==> src/rtl/coeff_token_pkg.sv <==
// coeff_token_pkg: shared types and constants for the CAVLC coeff_token encoder.
// Optional build macro used elsewhere: COEFF_TOKEN_CHECK_EN.
package coeff_token_pkg;

    localparam int MAX_LEN       = 16;
    localparam int LEN_W         = 5;
    localparam int NC_FLC_THRESH = 8;

    localparam logic [5:0] FLC_ZERO_CODE = 6'b000011;

    typedef enum logic [1:0] {
        IDLE,
        LOOKUP,
        SHIFT
    } state_t;

    typedef struct packed {
        logic [MAX_LEN-1:0] code;
        logic [LEN_W-1:0]   len;
    } code_t;

    // Build a left-aligned code entry from a right-aligned value and its length.
    function automatic code_t mk_code(input int l, input int v);
        code_t c;
        c.len  = LEN_W'(l);
        c.code = MAX_LEN'(v) << (MAX_LEN - l);
        return c;
    endfunction

endpackage

==> src/rtl/coeff_token_if.sv <==
// coeff_token_if: token input and 1-bit serial output handshakes.
// Error is present only when COEFF_TOKEN_CHECK_EN is defined.
interface coeff_token_if;
    import coeff_token_pkg::*;

    logic             InValid;
    logic             InReady;
    logic [4:0]       TotalCoeff;
    logic [1:0]       TrailingOnes;
    logic [4:0]       nC;
    logic             OutValid;
    logic             OutReady;
    logic             OutBit;
    logic             OutLast;
    logic [LEN_W-1:0] CodeLen;

`ifdef COEFF_TOKEN_CHECK_EN
    logic             Error;

    modport master (
        output InValid, TotalCoeff, TrailingOnes, nC, OutReady,
        input  InReady, OutValid, OutBit, OutLast, CodeLen, Error
    );

    modport slave (
        input  InValid, TotalCoeff, TrailingOnes, nC, OutReady,
        output InReady, OutValid, OutBit, OutLast, CodeLen, Error
    );
`else
    modport master (
        output InValid, TotalCoeff, TrailingOnes, nC, OutReady,
        input  InReady, OutValid, OutBit, OutLast, CodeLen
    );

    modport slave (
        input  InValid, TotalCoeff, TrailingOnes, nC, OutReady,
        output InReady, OutValid, OutBit, OutLast, CodeLen
    );
`endif

endinterface

==> src/rtl/coeff_token_enc_lut02.sv <==
// coeff_token_enc_lut02: coeff_token codes for the 0 <= nC < 2 context.
// Combinational; codes are left-aligned in a MAX_LEN field.
module coeff_token_enc_lut02
    import coeff_token_pkg::*;
(
    input  logic [4:0] tc,
    input  logic [1:0] t1,
    output code_t      ent
);

    // Map (TrailingOnes, TotalCoeff) to its variable-length codeword.
    always_comb begin
        ent = '0;
        case ({t1, tc})
            {2'd0, 5'd0}:  ent = mk_code(1,  'b1);
            {2'd0, 5'd1}:  ent = mk_code(6,  'b000101);
            {2'd1, 5'd1}:  ent = mk_code(2,  'b01);
            {2'd0, 5'd2}:  ent = mk_code(8,  'b00000111);
            {2'd1, 5'd2}:  ent = mk_code(6,  'b000100);
            {2'd2, 5'd2}:  ent = mk_code(3,  'b001);
            {2'd0, 5'd3}:  ent = mk_code(9,  'b000000111);
            {2'd1, 5'd3}:  ent = mk_code(8,  'b00000110);
            {2'd2, 5'd3}:  ent = mk_code(7,  'b0000101);
            {2'd3, 5'd3}:  ent = mk_code(5,  'b00011);
            {2'd0, 5'd4}:  ent = mk_code(10, 'b0000000111);
            {2'd1, 5'd4}:  ent = mk_code(9,  'b000000110);
            {2'd2, 5'd4}:  ent = mk_code(8,  'b00000101);
            {2'd3, 5'd4}:  ent = mk_code(6,  'b000011);
            {2'd0, 5'd5}:  ent = mk_code(11, 'b00000000111);
            {2'd1, 5'd5}:  ent = mk_code(10, 'b0000000110);
            {2'd2, 5'd5}:  ent = mk_code(9,  'b000000101);
            {2'd3, 5'd5}:  ent = mk_code(7,  'b0000100);
            {2'd0, 5'd6}:  ent = mk_code(13, 'b0000000001111);
            {2'd1, 5'd6}:  ent = mk_code(11, 'b00000000110);
            {2'd2, 5'd6}:  ent = mk_code(10, 'b0000000101);
            {2'd3, 5'd6}:  ent = mk_code(8,  'b00000100);
            {2'd0, 5'd7}:  ent = mk_code(13, 'b0000000001011);
            {2'd1, 5'd7}:  ent = mk_code(13, 'b0000000001110);
            {2'd2, 5'd7}:  ent = mk_code(11, 'b00000000101);
            {2'd3, 5'd7}:  ent = mk_code(9,  'b000000100);
            {2'd0, 5'd8}:  ent = mk_code(13, 'b0000000001000);
            {2'd1, 5'd8}:  ent = mk_code(13, 'b0000000001010);
            {2'd2, 5'd8}:  ent = mk_code(13, 'b0000000001101);
            {2'd3, 5'd8}:  ent = mk_code(10, 'b0000000100);
            {2'd0, 5'd9}:  ent = mk_code(14, 'b00000000001111);
            {2'd1, 5'd9}:  ent = mk_code(14, 'b00000000001110);
            {2'd2, 5'd9}:  ent = mk_code(13, 'b0000000001001);
            {2'd3, 5'd9}:  ent = mk_code(11, 'b00000000100);
            {2'd0, 5'd10}: ent = mk_code(14, 'b00000000001011);
            {2'd1, 5'd10}: ent = mk_code(14, 'b00000000001010);
            {2'd2, 5'd10}: ent = mk_code(14, 'b00000000001101);
            {2'd3, 5'd10}: ent = mk_code(13, 'b0000000001100);
            {2'd0, 5'd11}: ent = mk_code(15, 'b000000000001111);
            {2'd1, 5'd11}: ent = mk_code(15, 'b000000000001110);
            {2'd2, 5'd11}: ent = mk_code(14, 'b00000000001001);
            {2'd3, 5'd11}: ent = mk_code(14, 'b00000000001100);
            {2'd0, 5'd12}: ent = mk_code(15, 'b000000000001011);
            {2'd1, 5'd12}: ent = mk_code(15, 'b000000000001010);
            {2'd2, 5'd12}: ent = mk_code(15, 'b000000000001101);
            {2'd3, 5'd12}: ent = mk_code(14, 'b00000000001000);
            {2'd0, 5'd13}: ent = mk_code(16, 'b0000000000001111);
            {2'd1, 5'd13}: ent = mk_code(15, 'b000000000000001);
            {2'd2, 5'd13}: ent = mk_code(15, 'b000000000001001);
            {2'd3, 5'd13}: ent = mk_code(15, 'b000000000001100);
            {2'd0, 5'd14}: ent = mk_code(16, 'b0000000000001011);
            {2'd1, 5'd14}: ent = mk_code(16, 'b0000000000001110);
            {2'd2, 5'd14}: ent = mk_code(16, 'b0000000000001101);
            {2'd3, 5'd14}: ent = mk_code(15, 'b000000000001000);
            {2'd0, 5'd15}: ent = mk_code(16, 'b0000000000000111);
            {2'd1, 5'd15}: ent = mk_code(16, 'b0000000000001010);
            {2'd2, 5'd15}: ent = mk_code(16, 'b0000000000001001);
            {2'd3, 5'd15}: ent = mk_code(16, 'b0000000000001100);
            {2'd0, 5'd16}: ent = mk_code(16, 'b0000000000000100);
            {2'd1, 5'd16}: ent = mk_code(16, 'b0000000000000110);
            {2'd2, 5'd16}: ent = mk_code(16, 'b0000000000000101);
            {2'd3, 5'd16}: ent = mk_code(16, 'b0000000000001000);
            default:       ent = '0;
        endcase
    end

endmodule

==> src/rtl/coeff_token_encoder.sv <==
// coeff_token_encoder: looks up a coeff_token codeword and shifts it out MSB first.
// COEFF_TOKEN_CHECK_EN adds an Error pulse and drops illegal tokens silently.
module coeff_token_encoder
    import coeff_token_pkg::*;
(
    input  logic          Clk,
    input  logic          nReset,
    coeff_token_if.slave  bus
);

    localparam logic [4:0] NC_LUT_MAX = 5'd1;
    localparam logic [4:0] NC_FLC     = 5'(NC_FLC_THRESH);
    localparam logic [4:0] TC_MAX     = 5'd16;

    state_t             state;
    logic [4:0]         tc_q;
    logic [4:0]         nc_q;
    logic [1:0]         t1_q;
    logic [MAX_LEN-1:0] code_q;
    logic [LEN_W-1:0]   cnt_q;
    logic [LEN_W-1:0]   len_q;
    logic               in_ready_q;
    logic               out_valid_q;

    code_t              lut;
    code_t              sel;
    logic [4:0]         tc_m1;
    logic [1:0]         t1_max;
    logic [5:0]         flc6;
    logic               illegal;

    coeff_token_enc_lut02 u_lut (
        .tc  (tc_q),
        .t1  (t1_q),
        .ent (lut)
    );

    // Classify the held token and choose the VLC table, the FLC code or the one-bit filler.
    always_comb begin
        tc_m1   = tc_q - 5'd1;
        t1_max  = (tc_q > 5'd3) ? 2'd3 : tc_q[1:0];
        illegal = (tc_q > TC_MAX) || (t1_q > t1_max) ||
                  ((nc_q > NC_LUT_MAX) && (nc_q < NC_FLC));
        flc6    = (tc_q == 5'd0) ? FLC_ZERO_CODE : {tc_m1[3:0], t1_q};
        sel     = lut;
        if (illegal) begin
            sel = mk_code(1, 0);
        end else if (nc_q >= NC_FLC) begin
            sel.code = {flc6, {(MAX_LEN-6){1'b0}}};
            sel.len  = LEN_W'(6);
        end
    end

    assign bus.InReady  = in_ready_q;
    assign bus.OutValid = out_valid_q;
    assign bus.OutBit   = code_q[MAX_LEN-1];
    assign bus.OutLast  = out_valid_q && (cnt_q == LEN_W'(1));
    assign bus.CodeLen  = len_q;

`ifdef COEFF_TOKEN_CHECK_EN
    logic err_q;
    assign bus.Error = err_q;
`endif

    // Token FSM: capture, look up, then shift one bit per output handshake.
    always_ff @(posedge Clk or negedge nReset) begin
        if (!nReset) begin
            state       <= IDLE;
            tc_q        <= '0;
            nc_q        <= '0;
            t1_q        <= '0;
            code_q      <= '0;
            cnt_q       <= '0;
            len_q       <= '0;
            in_ready_q  <= 1'b1;
            out_valid_q <= 1'b0;
`ifdef COEFF_TOKEN_CHECK_EN
            err_q       <= 1'b0;
`endif
        end else begin
`ifdef COEFF_TOKEN_CHECK_EN
            err_q <= 1'b0;
`endif
            unique case (state)
                IDLE: begin
                    if (bus.InValid) begin
                        tc_q       <= bus.TotalCoeff;
                        t1_q       <= bus.TrailingOnes;
                        nc_q       <= bus.nC;
                        in_ready_q <= 1'b0;
                        state      <= LOOKUP;
                    end
                end
                LOOKUP: begin
`ifdef COEFF_TOKEN_CHECK_EN
                    if (illegal) begin
                        err_q      <= 1'b1;
                        in_ready_q <= 1'b1;
                        state      <= IDLE;
                    end else begin
                        code_q      <= sel.code;
                        cnt_q       <= sel.len;
                        len_q       <= sel.len;
                        out_valid_q <= 1'b1;
                        state       <= SHIFT;
                    end
`else
                    code_q      <= sel.code;
                    cnt_q       <= sel.len;
                    len_q       <= sel.len;
                    out_valid_q <= 1'b1;
                    state       <= SHIFT;
`endif
                end
                SHIFT: begin
                    if (bus.OutReady) begin
                        code_q <= code_q << 1;
                        cnt_q  <= cnt_q - LEN_W'(1);
                        if (cnt_q == LEN_W'(1)) begin
                            out_valid_q <= 1'b0;
                            in_ready_q  <= 1'b1;
                            state       <= IDLE;
                        end
                    end
                end
                default: begin
                    state <= IDLE;
                end
            endcase
        end
    end

endmodule

==> src/flat_wrapper.sv <==
// flat-port wrapper written by rule: the top's interface ports become plain ports
module coeff_token_encoder_flat import coeff_token_pkg::*;
  (Clk, nReset, bus_InValid, bus_TotalCoeff, bus_TrailingOnes, bus_nC, bus_OutReady, bus_InReady, bus_OutValid, bus_OutBit, bus_OutLast, bus_CodeLen);
  coeff_token_if bus_i ();
  input  logic Clk;
  input  logic nReset;
  input wire logic [$bits(bus_i.InValid)-1:0] bus_InValid;
  input wire logic [$bits(bus_i.TotalCoeff)-1:0] bus_TotalCoeff;
  input wire logic [$bits(bus_i.TrailingOnes)-1:0] bus_TrailingOnes;
  input wire logic [$bits(bus_i.nC)-1:0] bus_nC;
  input wire logic [$bits(bus_i.OutReady)-1:0] bus_OutReady;
  output wire logic [$bits(bus_i.InReady)-1:0] bus_InReady;
  output wire logic [$bits(bus_i.OutValid)-1:0] bus_OutValid;
  output wire logic [$bits(bus_i.OutBit)-1:0] bus_OutBit;
  output wire logic [$bits(bus_i.OutLast)-1:0] bus_OutLast;
  output wire logic [$bits(bus_i.CodeLen)-1:0] bus_CodeLen;
  assign bus_i.InValid = bus_InValid;
  assign bus_i.TotalCoeff = bus_TotalCoeff;
  assign bus_i.TrailingOnes = bus_TrailingOnes;
  assign bus_i.nC = bus_nC;
  assign bus_i.OutReady = bus_OutReady;
  assign bus_InReady = bus_i.InReady;
  assign bus_OutValid = bus_i.OutValid;
  assign bus_OutBit = bus_i.OutBit;
  assign bus_OutLast = bus_i.OutLast;
  assign bus_CodeLen = bus_i.CodeLen;
  coeff_token_encoder u_core (.Clk(Clk), .nReset(nReset), .bus(bus_i));
endmodule
==> config.mk <==
export PLATFORM = asap7
export DESIGN_NAME = coeff_token_encoder_flat
export DESIGN_NICKNAME = d
export VERILOG_FILES = /design/src/rtl/coeff_token_pkg.sv /design/src/rtl/coeff_token_if.sv /design/src/rtl/coeff_token_enc_lut02.sv /design/src/rtl/coeff_token_encoder.sv /design/src/flat_wrapper.sv
export SDC_FILE = /design/constraint.sdc
export NUM_CORES = 1
export LEC_CHECK = 0
export BUFFER_PORTS_ARGS = -buffer_cell BUFx2_ASAP7_75t_R
export CAP_MARGIN = 20
export CORE_MARGIN = 1
export CORE_UTILIZATION = 45
export CORNER = WC
export DETAILED_ROUTE_END_ITERATION = 10
export SLEW_MARGIN = 40
export SYNTH_ARGS = -nofsm -noshare
export SYNTH_HDL_FRONTEND = slang
export SYNTH_SLANG_ARGS = --single-unit
==> constraint.sdc <==
# times in ps, capacitances in fF
create_clock -name Clk -period 680 [get_ports Clk]
set_input_delay 34 -clock Clk [delete_from_list [all_inputs] [get_ports Clk]]
set_output_delay 34 -clock Clk [all_outputs]
set_load 10 [all_outputs]
==> asap7_excerpts/config.mk <==
# Excerpt of asap7/config.mk
# The design's config.mk overrides what is set with ?=.
export DONT_USE_CELLS          = *x1p*_ASAP7* *xp*_ASAP7*
export DONT_USE_CELLS          += SDF* ICG*
export IO_PLACER_H             ?= M4
export IO_PLACER_V             ?= M5
export MIN_ROUTING_LAYER       ?= M2
export MIN_CLK_ROUTING_LAYER   ?= M4
export MAX_ROUTING_LAYER       ?= M7
==> asap7_excerpts/tech.lef <==
# Excerpt of asap7/lef/asap7_tech_1x_201209.lef
LAYER M2
  TYPE ROUTING ;
  DIRECTION HORIZONTAL ;
  WIDTH 0.018 ;
  PITCH 0.045 0.036 ;
END M2
LAYER M3
  TYPE ROUTING ;
  DIRECTION VERTICAL ;
  PITCH 0.036 ;
  WIDTH 0.018 ;
END M3
LAYER M4
  TYPE ROUTING ;
  DIRECTION HORIZONTAL ;
  PITCH 0.048 ;
  WIDTH 0.024 ;
END M4
LAYER M5
  TYPE ROUTING ;
  DIRECTION VERTICAL ;
  PITCH 0.048 ;
  WIDTH 0.024 ;
END M5
LAYER M6
  TYPE ROUTING ;
  DIRECTION HORIZONTAL ;
  PITCH 0.064 ;
  WIDTH 0.032 ;
END M6
LAYER M7
  TYPE ROUTING ;
  DIRECTION VERTICAL ;
  PITCH 0.064 ;
  WIDTH 0.032 ;
  TYPE ROUTING ;
  DIRECTION VERTICAL ;
END M7
# Excerpt of asap7/lef/asap7sc7p5t_28_R_1x_220121a.lef
SITE asap7sc7p5t
  CLASS CORE ;
  SIZE 0.054 BY 0.270 ;
END asap7sc7p5t
==> asap7_excerpts/setRC.tcl <==
# Excerpt of asap7/setRC.tcl
# Resistance in kohm and capacitance in fF, per um of wire. Final timing uses extracted values instead.
set_layer_rc -layer M2 -resistance 4.62311E-02 -capacitance 1.84542E-01
set_layer_rc -layer M3 -resistance 3.63251E-02 -capacitance 1.53955E-01
set_layer_rc -layer M4 -resistance 2.03083E-02 -capacitance 1.89434E-01
set_layer_rc -layer M5 -resistance 1.93005E-02 -capacitance 1.71593E-01
set_layer_rc -layer M6 -resistance 1.18619E-02 -capacitance 1.76146E-01
set_layer_rc -layer M7 -resistance 1.25311E-02 -capacitance 1.47030E-01
set_wire_rc -signal -resistance 3.23151E-02 -capacitance 1.73323E-01
set_wire_rc -clock -resistance 5.13971E-02 -capacitance 1.44549E-01
==> asap7_excerpts/cells.lib <==
/* Excerpt of the cell library that the flow read, with its values unchanged. Cells: for some kinds
   of gate, the type with the most total area after synthesis of the first run. It also covers part
   of the worst setup path after synthesis of the first run. Delay tables are given for some arcs of
   that path, cut to the rows and columns near its slews and loads. Where several tables fit an
   arc's edges, the slowest sets its delay; tables that set no delay on this path are left out. The
   other tables are samples, cut to their first index points. Units and nominal conditions, the same
   in each file, are given once. Other cells, attributes and tables are omitted. */
/* asap7/lib/NLDM/asap7sc7p5t_AO_RVT_SS_nldm_211120.lib.gz */
library (asap7sc7p5t_AO_RVT_SS_nldm_211120) {
  delay_model : table_lookup;
  capacitive_load_unit (1,ff);
  leakage_power_unit : "1pW";
  time_unit : "1ps";
  voltage_unit : "1V";
  nom_temperature : 100;
  nom_voltage : 0.63;
  operating_conditions (PVT_0P63V_100C) {
    process : 1;
    temperature : 100;
    voltage : 0.63;
  }
  lu_table_template (delay_template_7x7_x1) {
    variable_1 : input_net_transition;
    variable_2 : total_output_net_capacitance;
  }
  cell (AO21x1_ASAP7_75t_R) {
    area : 0.08748;
    leakage_power () {
      value : 1595.57;
    }
    pin (Y) {
      direction : output;
      function : "(A1 * A2) + (B)";
    }
    pin (A1) {
      direction : input;
      capacitance : 0.514506;
    }
    pin (A2) {
      direction : input;
      capacitance : 0.528252;
    }
    pin (B) {
      direction : input;
      capacitance : 0.529141;
    }
  }
  cell (AO21x2_ASAP7_75t_R) {
    area : 0.10206;
    pin (Y) {
      direction : output;
      function : "(A1 * A2) + (B)";
      timing () {
        related_pin : "B";
        timing_sense : positive_unate;
        timing_type : combinational;
        when : "(!A1 * A2)";
        cell_rise (delay_template_7x7_x1) {
          index_1 ("20, 40");
          index_2 ("1.44, 2.88");
          values ( \
            "27.6767, 32.8423", \
            "34.3185, 39.5038" \
          );
        }
      }
    }
    pin (A1) {
      direction : input;
      capacitance : 0.514953;
    }
    pin (A2) {
      direction : input;
      capacitance : 0.529686;
    }
    pin (B) {
      direction : input;
      capacitance : 0.530288;
    }
  }
}
/* asap7/lib/NLDM/asap7sc7p5t_INVBUF_RVT_SS_nldm_220122.lib.gz */
library (asap7sc7p5t_INVBUF_RVT_SS_nldm_211120) {
  lu_table_template (delay_template_7x7_x1) {
    variable_1 : input_net_transition;
    variable_2 : total_output_net_capacitance;
  }
  cell (BUFx2_ASAP7_75t_R) {
    area : 0.0729;
    leakage_power () {
      value : 1885.9;
    }
    pin (Y) {
      direction : output;
      function : "A";
    }
    pin (A) {
      direction : input;
      capacitance : 0.5065;
    }
  }
  cell (BUFx3_ASAP7_75t_R) {
    area : 0.08748;
    pin (Y) {
      direction : output;
      function : "A";
      timing () {
        related_pin : "A";
        timing_sense : positive_unate;
        timing_type : combinational;
        cell_rise (delay_template_7x7_x1) {
          index_1 ("10, 20");
          index_2 ("1.44, 2.88, 5.76, 11.52");
          values ( \
            "23.3848, 27.1437, 33.8478, 46.5008", \
            "27.1431, 30.8771, 37.5719, 50.2205" \
          );
        }
      }
    }
    pin (A) {
      direction : input;
      capacitance : 0.587707;
    }
  }
}
/* asap7/lib/NLDM/asap7sc7p5t_OA_RVT_SS_nldm_211120.lib.gz */
library (asap7sc7p5t_OA_RVT_SS_nldm_211120) {
  lu_table_template (delay_template_7x7_x1) {
    variable_1 : input_net_transition;
    variable_2 : total_output_net_capacitance;
  }
  cell (OA21x2_ASAP7_75t_R) {
    area : 0.10206;
    leakage_power () {
      value : 2495.68;
    }
    pin (Y) {
      direction : output;
      function : "(A1 * B) + (A2 * B)";
      timing () {
        related_pin : "A2";
        timing_sense : positive_unate;
        timing_type : combinational;
        cell_rise (delay_template_7x7_x1) {
          index_1 ("40, 80");
          index_2 ("1.44, 2.88");
          values ( \
            "40.7443, 46.4653", \
            "50.5105, 56.3339" \
          );
        }
      }
    }
    pin (A1) {
      direction : input;
      capacitance : 0.513005;
    }
    pin (A2) {
      direction : input;
      capacitance : 0.542924;
    }
    pin (B) {
      direction : input;
      capacitance : 0.531608;
    }
  }
}
/* asap7/lib/NLDM/asap7sc7p5t_SEQ_RVT_SS_nldm_220123.lib */
library (asap7sc7p5t_SEQ_RVT_SS_nldm_220123) {
  lu_table_template (delay_template_7x7) {
    variable_1 : input_net_transition;
    variable_2 : total_output_net_capacitance;
  }
  power_lut_template (passive_power_template_7x1) {
    variable_1 : input_transition_time;
  }
  cell (DFFASRHQNx1_ASAP7_75t_R) {
    area : 0.37908;
    leakage_power () {
      value : 4004.39;
    }
    pin (QN) {
      direction : output;
      function : "IQN";
      timing () {
        related_pin : "CLK";
        timing_sense : non_unate;
        timing_type : rising_edge;
        cell_fall (delay_template_7x7) {
          index_1 ("5, 10");
          index_2 ("0.72, 1.44");
          values ( \
            "80.3453, 89.6984", \
            "82.1774, 91.5516" \
          );
        }
      }
    }
    pin (CLK) {
      direction : input;
      capacitance : 0.433982;
      internal_power () {
        when : "(!D * !RESETN * !SETN * !QN)";
        rise_power (passive_power_template_7x1) {
          index_1 ("5, 10");
          values ( \
            "0.212268, 0.210696" \
          );
        }
      }
    }
    pin (D) {
      direction : input;
      capacitance : 0.527811;
    }
    pin (RESETN) {
      direction : input;
      capacitance : 0.704025;
    }
    pin (SETN) {
      direction : input;
      capacitance : 1.02641;
    }
    ff (IQN,IQNN) {
      clear : "!SETN";
      clocked_on : "CLK";
      next_state : "!D";
      preset : "!RESETN";
    }
  }
}
/* asap7/lib/NLDM/asap7sc7p5t_SIMPLE_RVT_SS_nldm_211120.lib.gz */
library (asap7sc7p5t_SIMPLE_RVT_SS_nldm_211120) {
  lu_table_template (delay_template_7x7_x1) {
    variable_1 : input_net_transition;
    variable_2 : total_output_net_capacitance;
  }
  cell (AND3x1_ASAP7_75t_R) {
    area : 0.08748;
    pin (Y) {
      direction : output;
      function : "(A * B * C)";
      timing () {
        related_pin : "B";
        timing_sense : positive_unate;
        timing_type : combinational;
        cell_rise (delay_template_7x7_x1) {
          index_1 ("20, 40");
          index_2 ("0.72, 1.44");
          values ( \
            "37.3614, 43.2361", \
            "42.0792, 47.922" \
          );
        }
      }
    }
    pin (A) {
      direction : input;
      capacitance : 0.548668;
    }
    pin (B) {
      direction : input;
      capacitance : 0.511133;
    }
    pin (C) {
      direction : input;
      capacitance : 0.510343;
    }
  }
  cell (NAND2x1_ASAP7_75t_R) {
    area : 0.08748;
    leakage_power () {
      value : 1019.9;
    }
    pin (Y) {
      direction : output;
      function : "(!A) + (!B)";
      timing () {
        related_pin : "A";
        timing_sense : negative_unate;
        timing_type : combinational;
        cell_rise (delay_template_7x7_x1) {
          index_1 ("10, 20");
          index_2 ("2.88, 5.76");
          values ( \
            "30.9931, 49.4975", \
            "34.5319, 53.1347" \
          );
        }
      }
    }
    pin (A) {
      direction : input;
      capacitance : 0.924899;
    }
    pin (B) {
      direction : input;
      capacitance : 0.924444;
    }
  }
}
== The excerpt's cells in the synthesized netlist of the first run ==
{| class="wikitable"
|+ Cells by type
! library cell !! count !! area (um^2)
|-
| DFFASRHQNx1 || 41 || 15.542
|-
| AO21x1 || 46 || 4.024
|-
| BUFx2 || 37 || 2.697
|-
| OA21x2 || 26 || 2.654
|-
| NAND2x1 || 23 || 2.012
|-
| AND3x1 || 21 || 1.837
|-
| BUFx3 || 8 || 0.700
|-
| AO21x2 || 1 || 0.102
|-
| other types (32) || 216 || 22.643
|-
| all cells || 419 || 52.211
|}

== Worst setup path after synthesis of the first run, arc by arc ==
OpenSTA, ideal clock, no wires.

* Path type: register to register
* Clock arrival at the launching flip-flop: 0.0 ps

{| class="wikitable"
|+ Arcs
! library cell !! pins !! transitions !! slew at the input (ps) !! load (fF) !! arc delay (ps) !! output arrival (ps)
|-
| DFFASRHQNx1 || CLK->QN || rise->fall || 0.0 || 1.12 || 83.7 || 83.7
|-
| BUFx6f || A->Y || fall->fall || 40.5 || 6.02 || 39.5 || 123.1
|-
| NAND2x1 || A->Y || fall->rise || 18.0 || 4.26 || 42.7 || 165.9
|-
| OA21x2 || A2->Y || rise->rise || 71.0 || 2.01 || 50.6 || 216.5
|-
| OA31x2 || A3->Y || rise->rise || 24.5 || 1.68 || 43.2 || 259.7
|-
| AND3x1 || B->Y || rise->rise || 23.9 || 0.59 || 37.2 || 296.9
|-
| BUFx3 || A->Y || rise->rise || 19.0 || 5.31 || 36.2 || 333.0
|-
| AND4x1 || C->Y || rise->rise || 31.4 || 0.53 || 46.4 || 379.4
|-
| AO21x2 || B->Y || rise->rise || 21.0 || 0.53 || 24.7 || 404.2
|}

* Arrival time: 404.2 ps
* Required time: 645.4 ps
* Setup slack: 241.3 ps

==> metrics.cfg, run 1 <==
[run_status]
status = completed

[sta]
rsz0062_at_grt = false
clock.fmax_mhz = 1770
final_hold_viol_count = 0
tightest_slew_ps = 163
setup_tns_ps = 0
fin_crit_sh = 0.831
hold_slack_ps = 3.14
maxSlewHeadroom = 0.491
setup_viol = 0
min_period_ps = 565
clock_skew_ps = 5.42
final_max_slew_viol_count = 0

[power]
swShare = 0.488
p_switching_mw = 0.274
p_int_mw = 0.287
ir_drop_mv = 4.04
power.density_nw_per_um2 = 9610
p_leak_nw = 552
power_frac_comb = 0.720
p_clk_frac = 0.059
seq_power_share = 0.221

[min_path]
hold_depth = 3
hold_end = u_core.tc_q[4]$_DFFE_PN0P_
hp-class = primary input to flop
hp-start = bus_TotalCoeff[4]

[drt]
drtIter0Drc = 145
ant_nets = 0
drt_first_pass_iters = 4
route.vias.total = 4361
wl_per_cell_um = 2.20
vias_per_cell = 7.79
drt_wl_total_mm = 1.23
drc_errors = 0

[worst_setup_path]
ff2ff_setup_slack_ps = 115
crit_buf_inv = 3
endpoint_kind = flop
crit_required_ps = 735
crit_arrival_ps = 620
path_cells = BUFx2, BUFx6f, BUFx6f, OA211x2, AO21x1, OA211x2, AOI21x1, AO32x1, AO21x1
worstSetupStartpointType = flop
reg2reg_to = u_core.cnt_q[3]$_DFFE_PN0P_
slowest_stage = DFFASRHQNx1
path_max_fanout = 15
crit_family = compound AO/OA/AOI/OAI gates
worst_path_largest_cell_delay_ps = 141
criticalPathCategory = flop to flop
reg2reg_depth = 9
r2r_start = u_core.tc_q[1]$_DFFE_PN0P_

[synthesis]
ys_seq_area_frac = 0.298
syn_avg_cell_area_sq_um = 0.125
ys_top_cells_by_count = AO21x1, DFFASRHQNx1, BUFx2
async_flop_share = 1.00
synth_top_area_frac = 0.298
ys_ff_latch = 41
synthFlopType = DFFASRHQNx1
yosysMostFrequentCell = AO21x1
netlist_area_sq_um = 52.2
yosysTopAreaCell = DFFASRHQNx1
netlist_instances = 419
synth_warnings = 1
synth_area_leaders = DFFASRHQNx1, AO21x1, BUFx2
synth.distinct_cells = 40

[global_route]
track_usage = 0.0902
grtUsagem4 = 0.0206
grt_max_degree = 37
grt_pass1_vias = 3788
grt-busiest-layer = M2
m3_usage = 0.184
grtUsagem2 = 0.222
grt_overflow_total = 0
grt_pass1_wl_mm = 1.94

[clocking]
clkTransAtPathRegs_ps = 36
clk_latency_ps = 82
root_buffer = BUFx4
cts_tree = built
numClockSinks = 41
htreeDepth = 2
numCtsBuffers = 5
clockBufferDepth = 2

[cells_and_area]
synthToLayoutAreaGrowth_pct = 11.8
fin_cells = 560
layout.nets = 498
drive_gt1_frac = 0.332
antenna-diode-count = 0

[floorplanning]
die_height_um = 12.8
die_x_um = 12.8
initial_core_util = 0.464
die-area_sq_um = 163
boundaryPins = 25
num_rows = 39
core_sq_um = 113

[place]
portBuffers = 23
hpwl_um = 863
gp_congestion = 0.574
dp.cells = 533

[flow_run]
drv_cap = 0

[worst register-to-register path: stages, from the launching register on]
cell and delay, ps:
DFFASRHQNx1 141, BUFx2 66, BUFx6f 42, BUFx6f 43
OA211x2 54, AO21x1 35, OA211x2 51, AOI21x1 29
AO32x1 49, AO21x1 29
[state kept, by name (all words and copies together) (netlist names)]
name                 cells
u_core.t1_q              2
u_core.state             2
u_core.tc_q              5
u_core.bus.InReady       1
u_core.code_q           16
u_core.bus.CodeLen       5
u_core.bus.OutValid      1
u_core.nc_q              4
u_core.cnt_q             5
[what timing repair did]
item                       CTS  global route
hold buffers                14             2
setup endpoints to repair    0             0
gates resized for setup      0             0
setup buffers                0             0
hold endpoints to repair    37             4
[placed cells by master (no fill, tap or decap), types with 10 or more instances in the layout]
cell type / synthesis / routed
BUFx2: 37 / 55
AO21x1: 46 / 46
DFFASRHQNx1: 41 / 41
TIEHIx1: 1 / 41
OA21x2: 26 / 26
NAND2x1: 23 / 23
NOR2x1: 23 / 23
AND2x2: 21 / 21
AND3x1: 21 / 21
OR3x1: 20 / 20
OA211x2: 18 / 18
OAI21x1: 18 / 18
INVx1: 19 / 17
AO32x1: 15 / 15
AND4x1: 13 / 13
AOI21x1: 11 / 11
AOI22x1: 10 / 10
[routing by layer]
| metal | vias up | routed length, um |
|---|---|---|
| M7 | - | 0 |
| M6 | 0 | 0 |
| M5 | 0 | 19 |
| M4 | 25 | 117 |
| M3 | 267 | 620 |
| M2 | 2456 | 473 |
| M1 | 1613 | - |
[stage by stage]
| stage | setup WS (ps) | total power [mW] | util | instance area, sq um |
|---|---|---|---|---|
| after floorplan | 241 | 0.483 | - | 54.0 |
| after global placement | 138 | 0.516 | 0.493 | 55.5 |
| after detailed placement | 141 | 0.521 | 0.496 | 55.8 |
| after CTS | 136 | 0.555 | 0.512 | 57.6 |
| after global routing | 110 | 0.583 | 0.518 | 58.3 |
| final | 115 | 0.561 | 0.518 | 58.3 |
[cells by family after synthesis]
logic type	Yosys count	share of synthesized area
XOR/XNOR	5	0.0154
AND/OR/NAND/NOR	137	0.240
buffers and inverters	71	0.0933
adder cells (fa/ha/maj)	1	0.00251
AO/OA/AOI/OAI	163	0.350
flip-flops	41	0.298
other	1	0.000838
[area by class of cell]
class | instances | area (sq um)
clock inverter | 1 | 0.0875
tie | 41 | 1.79
multi-input combinational | 306 | 31.8
timing repair buffer | 64 | 5.12
sequential | 41 | 15.5
fill | 607 | 54.2
clock buffer | 6 | 0.685
inverter | 23 | 1.09
tap | 78 | 2.27
[worst max-delay path by stage]
stage          depth (start not counted)                           end                       start  slack, ps
3_3_place_gp                           7   u_core.cnt_q[3]$_DFFE_PN0P_  u_core.tc_q[1]$_DFFE_PN0P_        138
6_report                               9   u_core.cnt_q[3]$_DFFE_PN0P_  u_core.tc_q[1]$_DFFE_PN0P_        115
5_1_grt                                9   u_core.cnt_q[3]$_DFFE_PN0P_  u_core.tc_q[1]$_DFFE_PN0P_        110
3_5_place_dp                           7   u_core.cnt_q[3]$_DFFE_PN0P_  u_core.tc_q[1]$_DFFE_PN0P_        141
2_1_floorplan                          8  u_core.code_q[0]$_DFFE_PN0P_  u_core.tc_q[1]$_DFFE_PN0P_        241
4_1_cts                                7   u_core.cnt_q[3]$_DFFE_PN0P_  u_core.tc_q[1]$_DFFE_PN0P_        136
[power by group through the flow]
stage / clock (mW) / sequential (mW) / combinational, mW
finish: 0.0331 / 0.124 / 0.404
global route: 0.0356 / 0.126 / 0.421
CTS: 0.0337 / 0.124 / 0.397
detailed placement: 0 / 0.126 / 0.395
global placement: 0 / 0.125 / 0.391
floorplan: 0 / 0.114 / 0.369
No activity file was read; power rests on OpenSTA's default activity.
==> inputs of run 2 (changes only) <==
--- a/config.mk
+++ b/config.mk
@@ -5,12 +5,14 @@
 export SDC_FILE = /design/constraint.sdc
 export NUM_CORES = 1
 export LEC_CHECK = 0
+export ABC_AREA = 1
 export BUFFER_PORTS_ARGS = -buffer_cell BUFx2_ASAP7_75t_R
 export CAP_MARGIN = 20
 export CORE_MARGIN = 1
 export CORE_UTILIZATION = 45
 export CORNER = WC
 export DETAILED_ROUTE_END_ITERATION = 10
+export PLACE_DENSITY = 0.66
 export SLEW_MARGIN = 40
 export SYNTH_ARGS = -nofsm -noshare
 export SYNTH_HDL_FRONTEND = slang
==> constraint.sdc (replaced) <==
# times in ps, capacitances in fF
create_clock -name Clk -period 490 [get_ports Clk]
set_input_delay 24.5 -clock Clk [delete_from_list [all_inputs] [get_ports Clk]]
set_output_delay 24.5 -clock Clk [all_outputs]
set_load 10 [all_outputs]
==> metrics.cfg, run 2 <==
[synthesis]
synth_top_area_frac = 0.270  ; was 0.298
ys_top_cells_by_count = NOR2x1, NAND2x1, OAI21x1  ; was AO21x1, DFFASRHQNx1, BUFx2
netlist_area_sq_um = 57.6  ; was 52.2 sq um
synth.distinct_cells = 34  ; was 40
ys_ff_latch = 41  ; unchanged
netlist_instances = 472  ; was 419
yosysTopAreaCell = DFFASRHQNx1  ; unchanged
synth_warnings = 1  ; unchanged
synth_area_leaders = DFFASRHQNx1, NOR2x1, OAI21x1  ; was DFFASRHQNx1, AO21x1, BUFx2
synthFlopType = DFFASRHQNx1  ; unchanged
async_flop_share = 1.00  ; unchanged
syn_avg_cell_area_sq_um = 0.122  ; was 0.125 sq um
ys_seq_area_frac = 0.270  ; was 0.298
yosysMostFrequentCell = NOR2x1  ; was AO21x1

[min_path]
hp-class = primary input to flop  ; unchanged

[floorplanning]
core_sq_um = 125  ; was 113 sq um
boundaryPins = 25  ; unchanged
num_rows = 41  ; was 39
die_height_um = 13.3  ; was 12.8 um
die-area_sq_um = 177  ; was 163 sq um
die_x_um = 13.3  ; was 12.8 um
initial_core_util = 0.461  ; was 0.464

[sta]
fin_ws_ps = 13.1  ; was 115 ps
clock.fmax_mhz = 2100  ; was 1770 MHz
final_max_slew_viol_count = 0  ; unchanged
hold_slack_ps = 4.96  ; was 3.14 ps
maxSlewHeadroom = 0.518  ; was 0.491
clock_skew_ps = 5.39  ; was 5.42 ps
tightest_slew_ps = 154  ; was 163 ps
rsz0062_at_grt = false  ; unchanged
min_period_ps = 477  ; was 565 ps
fin_crit_sh = 0.973  ; was 0.831
setup_tns_ps = 0  ; unchanged
final_hold_viol_count = 0  ; unchanged
setup_viol = 0  ; unchanged

[clocking]
numClockSinks = 41  ; unchanged
clkTransAtPathRegs_ps = 38  ; was 36 ps
numCtsBuffers = 5  ; unchanged
htreeDepth = 2  ; unchanged
cts_tree = built  ; unchanged
cts_setup_buffers = 0  ; unchanged
clk_latency_ps = 82  ; about the same
root_buffer = BUFx4  ; unchanged
clockBufferDepth = 2  ; unchanged

[place]
hpwl_um = 971  ; was 863 um
dp.cells = 623  ; was 533
portBuffers = 23  ; unchanged
gp_congestion = 0.598  ; was 0.574
place_ws_ps = 20.7  ; was 141 ps

[cells_and_area]
fin_util = 0.529  ; was 0.518
drive_gt1_frac = 0.285  ; was 0.332
antenna-diode-count = 0  ; unchanged
largest_reg_flops = 16  ; unchanged
layout.nets = 591  ; was 498
fin_cells = 658  ; was 560
synthToLayoutAreaGrowth_pct = 14.6  ; was 11.8%
mostFrequentLayoutCell = BUFx2  ; unchanged
top_register = u_core.code_q  ; unchanged
layout_common_cells = BUFx2, NOR2x1, NAND2x1, OAI21x1, AOI21x1  ; was BUFx2, AO21x1, DFFASRHQNx1, TIEHIx1, OA21x2

[drt]
route.vias.total = 4540  ; was 4361
vias_per_cell = 6.90  ; was 7.79
drt_wl_total_mm = 1.27  ; was 1.23 mm
wl_per_cell_um = 1.93  ; was 2.20 um
drc_errors = 0  ; unchanged
ant_nets = 0  ; unchanged
drt_first_pass_iters = 4  ; unchanged
drtIter0Drc = 92  ; was 145

[power]
ir_drop_mv = 7.21  ; was 4.04 mV
power.density_nw_per_um2 = 13300  ; was 9610 nW/um^2
p_leak_nw = 617  ; was 552 nW

[worst_setup_path]
criticalPathCategory = flop to flop  ; unchanged
endpoint_kind = flop  ; unchanged
worstSetupStartpointType = flop  ; unchanged
crit_arrival_ps = 531  ; was 620 ps
crit_required_ps = 544  ; was 735 ps
path_max_fanout = 12  ; was 15

[global_route]
grt_pass1_wl_mm = 2.06  ; was 1.94 mm
grt_overflow_total = 0  ; unchanged
grt_max_degree = 24  ; was 37
track_usage = 0.0893  ; was 0.0902
grt_pass1_vias = 4096  ; was 3788

[flow_run]
drv_cap = 0  ; unchanged

[run_status]
status = completed  ; unchanged

==> run 2: area by class of cell <==
| class | instances | area [sq um] |
|---|---|---|
| clock buffer | 7 | 0.758 |
| clock inverter | 1 | 0.0729 |
| fill | 682 | 58.8 |
| inverter | 45 | 2.20 |
| multi-input combinational | 360 | 37.1 |
| sequential | 41 | 15.5 |
| tap | 82 | 2.39 |
| tie | 41 | 1.79 |
| timing repair buffer | 81 | 6.27 |
==> run 2: power by group <==
group          switching (mW)  internal [mW]  total, mW
logic                   0.423          0.242      0.665
clock network          0.0254         0.0220     0.0474
registers              0.0323          0.132      0.165
==> run 2: final timing paths <==
kind / from / endpoint / slack, ps / cells past startpoint
min in group asynchronous: nReset / u_core.bus.InReady$_DFFE_PN1P_ / 29 / 5
max in group asynchronous: nReset / u_core.code_q[3]$_DFFE_PN0P_ / 382 / 5
worst max register to register: u_core.t1_q[0]$_DFFE_PN0P_ / u_core.code_q[9]$_DFFE_PN0P_ / 13 / 8
worst max-delay path: u_core.t1_q[0]$_DFFE_PN0P_ / u_core.code_q[9]$_DFFE_PN0P_ / 13 / 8
worst min-delay path: bus_OutReady / u_core.bus.InReady$_DFFE_PN1P_ / 5 / 4
worst min register to register: u_core.code_q[11]$_DFFE_PN0P_ / u_core.code_q[11]$_DFFE_PN0P_ / 82 / 1
==> run 2: cell families (layout without fill, tap and decap cells) <==
family | after synthesis | after routing | synth area share
xor+xnor | 2 | 2 | 0.00556
compound gates | 160 | 160 | 0.307
flops | 41 | 41 | 0.270
buf+inv | 70 | 134 | 0.0867
simple gates | 198 | 198 | 0.330
other cells | 1 | 41 | 0.000759
==> run 2: critical path, stage by stage (launching register included) <==
cell and delay [ps]:
DFFASRHQNx1 118, BUFx5 69, NAND2x1 44, NOR2x1 75, AND3x1 60, OAI21x1 18, NAND2x1 28, NAND2x2 17
AOI21x1 18
==> run 2: repair_timing <==
action	4_1_cts	5_1_grt
hold endpoints to repair	34	0
resized for setup	0	0
hold buffers	27	0
==> run 2: through the flow <==
stage / cell area, sq um / power (mW)
floorplan: 59.4 / 0.748
global placement: 63.3 / 0.820
detailed placement: 63.3 / 0.825
CTS: 66.1 / 0.875
global route: 66.1 / 0.912
finish: 66.1 / 0.877
==> run 2: layer usage <==
metal / wire, um / part of all wire / GRT usage / up-vias
M1: - / - / - / 1731
M2: 502 / 0.39 / 0.219 / 2510
M3: 629 / 0.49 / 0.180 / 273
M4: 114 / 0.090 / 0.0197 / 26
M5: 25 / 0.020 / 0.0167 / 0
M6: 0 / 0 / 0 / 0
M7: 0 / 0 / 0 / -
==> inputs of run 3 (changes only) <==
==> constraint.sdc (replaced) <==
# times in ps, capacitances in fF
create_clock -name Clk -period 415 [get_ports Clk]
set_input_delay 20.75 -clock Clk [delete_from_list [all_inputs] [get_ports Clk]]
set_output_delay 20.75 -clock Clk [all_outputs]
set_load 10 [all_outputs]
==> metrics.cfg, run 3 (same netlist as run 2, synthesis figures left out) <==
[place]
gp_congestion = 0.624  ; was 0.598
hpwl_mm = 1.05  ; was 971 um
portBuffers = 23  ; unchanged
dp.cells = 675  ; was 623

[drt]
drt_wl_total_mm = 1.32  ; was 1.27 mm
ant_nets = 0  ; unchanged
drc_errors = 0  ; unchanged
route.vias.total = 4681  ; was 4540
vias_per_cell = 6.45  ; was 6.90
drt_first_pass_iters = 4  ; unchanged
wl_per_cell_um = 1.82  ; was 1.93 um
drtIter0Drc = 108  ; was 92

[run_status]
violations = setup timing
status = finished with violations  ; was completed

[flow_run]
drv_cap = 0  ; unchanged

[sta]
fin_ws_ps = -5.04  ; was 13.1 ps
clock.fmax_mhz = 2380  ; was 2100 MHz
maxSlewHeadroom = 0.607  ; was 0.518
setup_viol = 16  ; was 0
rsz0062_at_grt = true  ; was false
clock_skew_ps = 5.67  ; was 5.39 ps
min_period_ps = 420  ; was 477 ps
tightest_slew_ps = 126  ; was 154 ps
final_hold_viol_count = 0  ; unchanged
final_max_slew_viol_count = 0  ; unchanged
fin_crit_sh = 1.01  ; was 0.973

[cells_and_area]
largest_reg_flops = 16  ; unchanged
drive_gt1_frac = 0.385  ; was 0.285
top_register = u_core.code_q  ; unchanged
seq_area_sq_um = 15.5  ; unchanged
layout_common_cells = BUFx2, NOR2x1, NAND2x1, OAI21x1, AOI21x1  ; unchanged
antenna-diode-count = 0  ; unchanged
layout.nets = 661  ; was 591
synthToLayoutAreaGrowth_pct = 27.6  ; was 14.6%
mostFrequentLayoutCell = BUFx2  ; unchanged
fillers = 649  ; was 682
fin_cells = 726  ; was 658
multiInputGateArea_sq_um = 38.1  ; was 37.1 sq um

[clocking]
cts_tree = built  ; unchanged
root_buffer = BUFx4  ; unchanged
clk_latency_ps = 81  ; was 82 ps
htreeDepth = 2  ; unchanged
clockBufferDepth = 2  ; unchanged
numClockSinks = 41  ; unchanged
numCtsBuffers = 5  ; unchanged
clkTransAtPathRegs_ps = 33  ; was 38 ps

[worst_setup_path]
criticalPathCategory = flop to flop  ; unchanged
path_max_fanout = 7  ; was 12
worst_path_largest_cell_delay_ps = 120  ; was 118 ps
crit_family = flip-flops  ; was simple AND/OR/NAND/NOR gates
worstSetupStartpointType = flop  ; unchanged
slowest_stage = DFFASRHQNx1  ; unchanged
path_cells = BUFx6f, BUFx3, OAI21x1, BUFx3, AND3x1, OAI21x1, NAND2x1, NAND2x2, AOI21x1  ; was BUFx5, NAND2x1, NOR2x1, AND3x1, OAI21x1, NAND2x1, NAND2x2, AOI21x1
crit_arrival_ps = 473  ; was 531 ps
crit_required_ps = 468  ; was 544 ps
crit_buf_inv = 3  ; was 1
endpoint_kind = flop  ; unchanged

[global_route]
track_usage = 0.0925  ; was 0.0893
grt_max_degree = 24  ; unchanged
grt_pass1_vias = 4347  ; was 4096
grt_overflow_total = 0  ; unchanged
grt_pass1_wl_mm = 2.13  ; was 2.06 mm

[power]
ir_drop_mv = 9.43  ; was 7.21 mV
p_total_mw = 1.18  ; was 0.877 mW
p_leak_nw = 755  ; was 617 nW
power.density_nw_per_um2 = 16000  ; was 13300 nW/um^2

[floorplanning]
initial_core_util = 0.461  ; unchanged
boundaryPins = 25  ; unchanged
core_sq_um = 125  ; unchanged
die_height_um = 13.3  ; unchanged
die_x_um = 13.3  ; unchanged
die-area_sq_um = 177  ; unchanged
num_rows = 41  ; unchanged

[min_path]
hp-class = primary input to asynchronous set/reset pin  ; was primary input to flop

-- run 3: changes by cell type in the layout (fill, tap and decap cells not counted), sizes merged --
cell	delta
BUF	+68
INV	-1
NOR2	+1
-- run 3: final timing paths --
kind	end	start	slack [ps]	depth (start not counted)
worst max-delay path	u_core.code_q[9]$_DFFE_PN0P_	u_core.tc_q[0]$_DFFE_PN0P_	-5	9
worst min-delay path	u_core.code_q[5]$_DFFE_PN0P_	nReset	0.01	3
worst max register to register	u_core.code_q[9]$_DFFE_PN0P_	u_core.tc_q[0]$_DFFE_PN0P_	-5	9
worst min register to register	u_core.code_q[13]$_DFFE_PN0P_	u_core.code_q[13]$_DFFE_PN0P_	83	1
max in group asynchronous	u_core.bus.InReady$_DFFE_PN1P_	nReset	362	3
min in group Clk	u_core.bus.InReady$_DFFE_PN1P_	bus_OutReady	5	4
-- run 3: cell type report --
class / count / share of cell area
timing repair buffer: 150 / 0.174
sequential: 41 / 0.211
tap: 82 / 0.0325
tie: 41 / 0.0244
clock buffer: 6 / 0.00971
multi-input combinational: 361 / 0.518
inverter: 45 / 0.0309
-- run 3: metal layers --
| metal | vias up | wire length, um | global-route usage |
|---|---|---|---|
| M5 | 0 | 27 | 0.0158 |
| M1 | 1870 | - | - |
| M2 | 2538 | 491 | 0.215 |
| M7 | - | 0 | 0 |
| M3 | 241 | 678 | 0.196 |
| M4 | 32 | 127 | 0.0222 |
| M6 | 0 | 0 | 0 |
-- run 3: report_power, final --
group	switching, mW	internal (mW)	leakage [nW]
Clock	0.0280	0.0250	12.5
Sequential	0.0354	0.156	96.9
Combinational	0.544	0.388	645
-- run 3: metrics by stage --
stage | util | area [sq um] | hold WS (ps) | setup WS [ps] | TNS (ps)
3_3_place_gp | 0.546 | 68.2 | 38.9 | -13.4 | -104
5_1_grt | 0.589 | 73.6 | 2.29 | -20.9 | -337
2_1_floorplan | - | 59.5 | -22.1 | -9.16 | -110
6_report | 0.589 | 73.6 | 0.00951 | -5.04 | -35.7
3_5_place_dp | 0.546 | 68.2 | 39.1 | -17.4 | -276
4_1_cts | 0.581 | 72.6 | 4.73 | -6.28 | -31.8
-- run 3: repair_timing --
item / in CTS / in global routing
pin swaps: 17 / 17
hold buffers: 24 / 0
resized for setup: 21 / 9
setup buffers: 14 / 5
setup endpoints to repair: 26 / 26
gates cloned: 0 / 2
hold endpoints to repair: 20 / 0
-- run 3: worst reg2reg max path: stages, from the launching register on --
cell and delay (ps):
DFFASRHQNx1 120, BUFx6f 48, BUFx3 30, OAI21x1 32
BUFx3 40, AND3x1 39, OAI21x1 17, NAND2x1 32
NAND2x2 18, AOI21x1 17
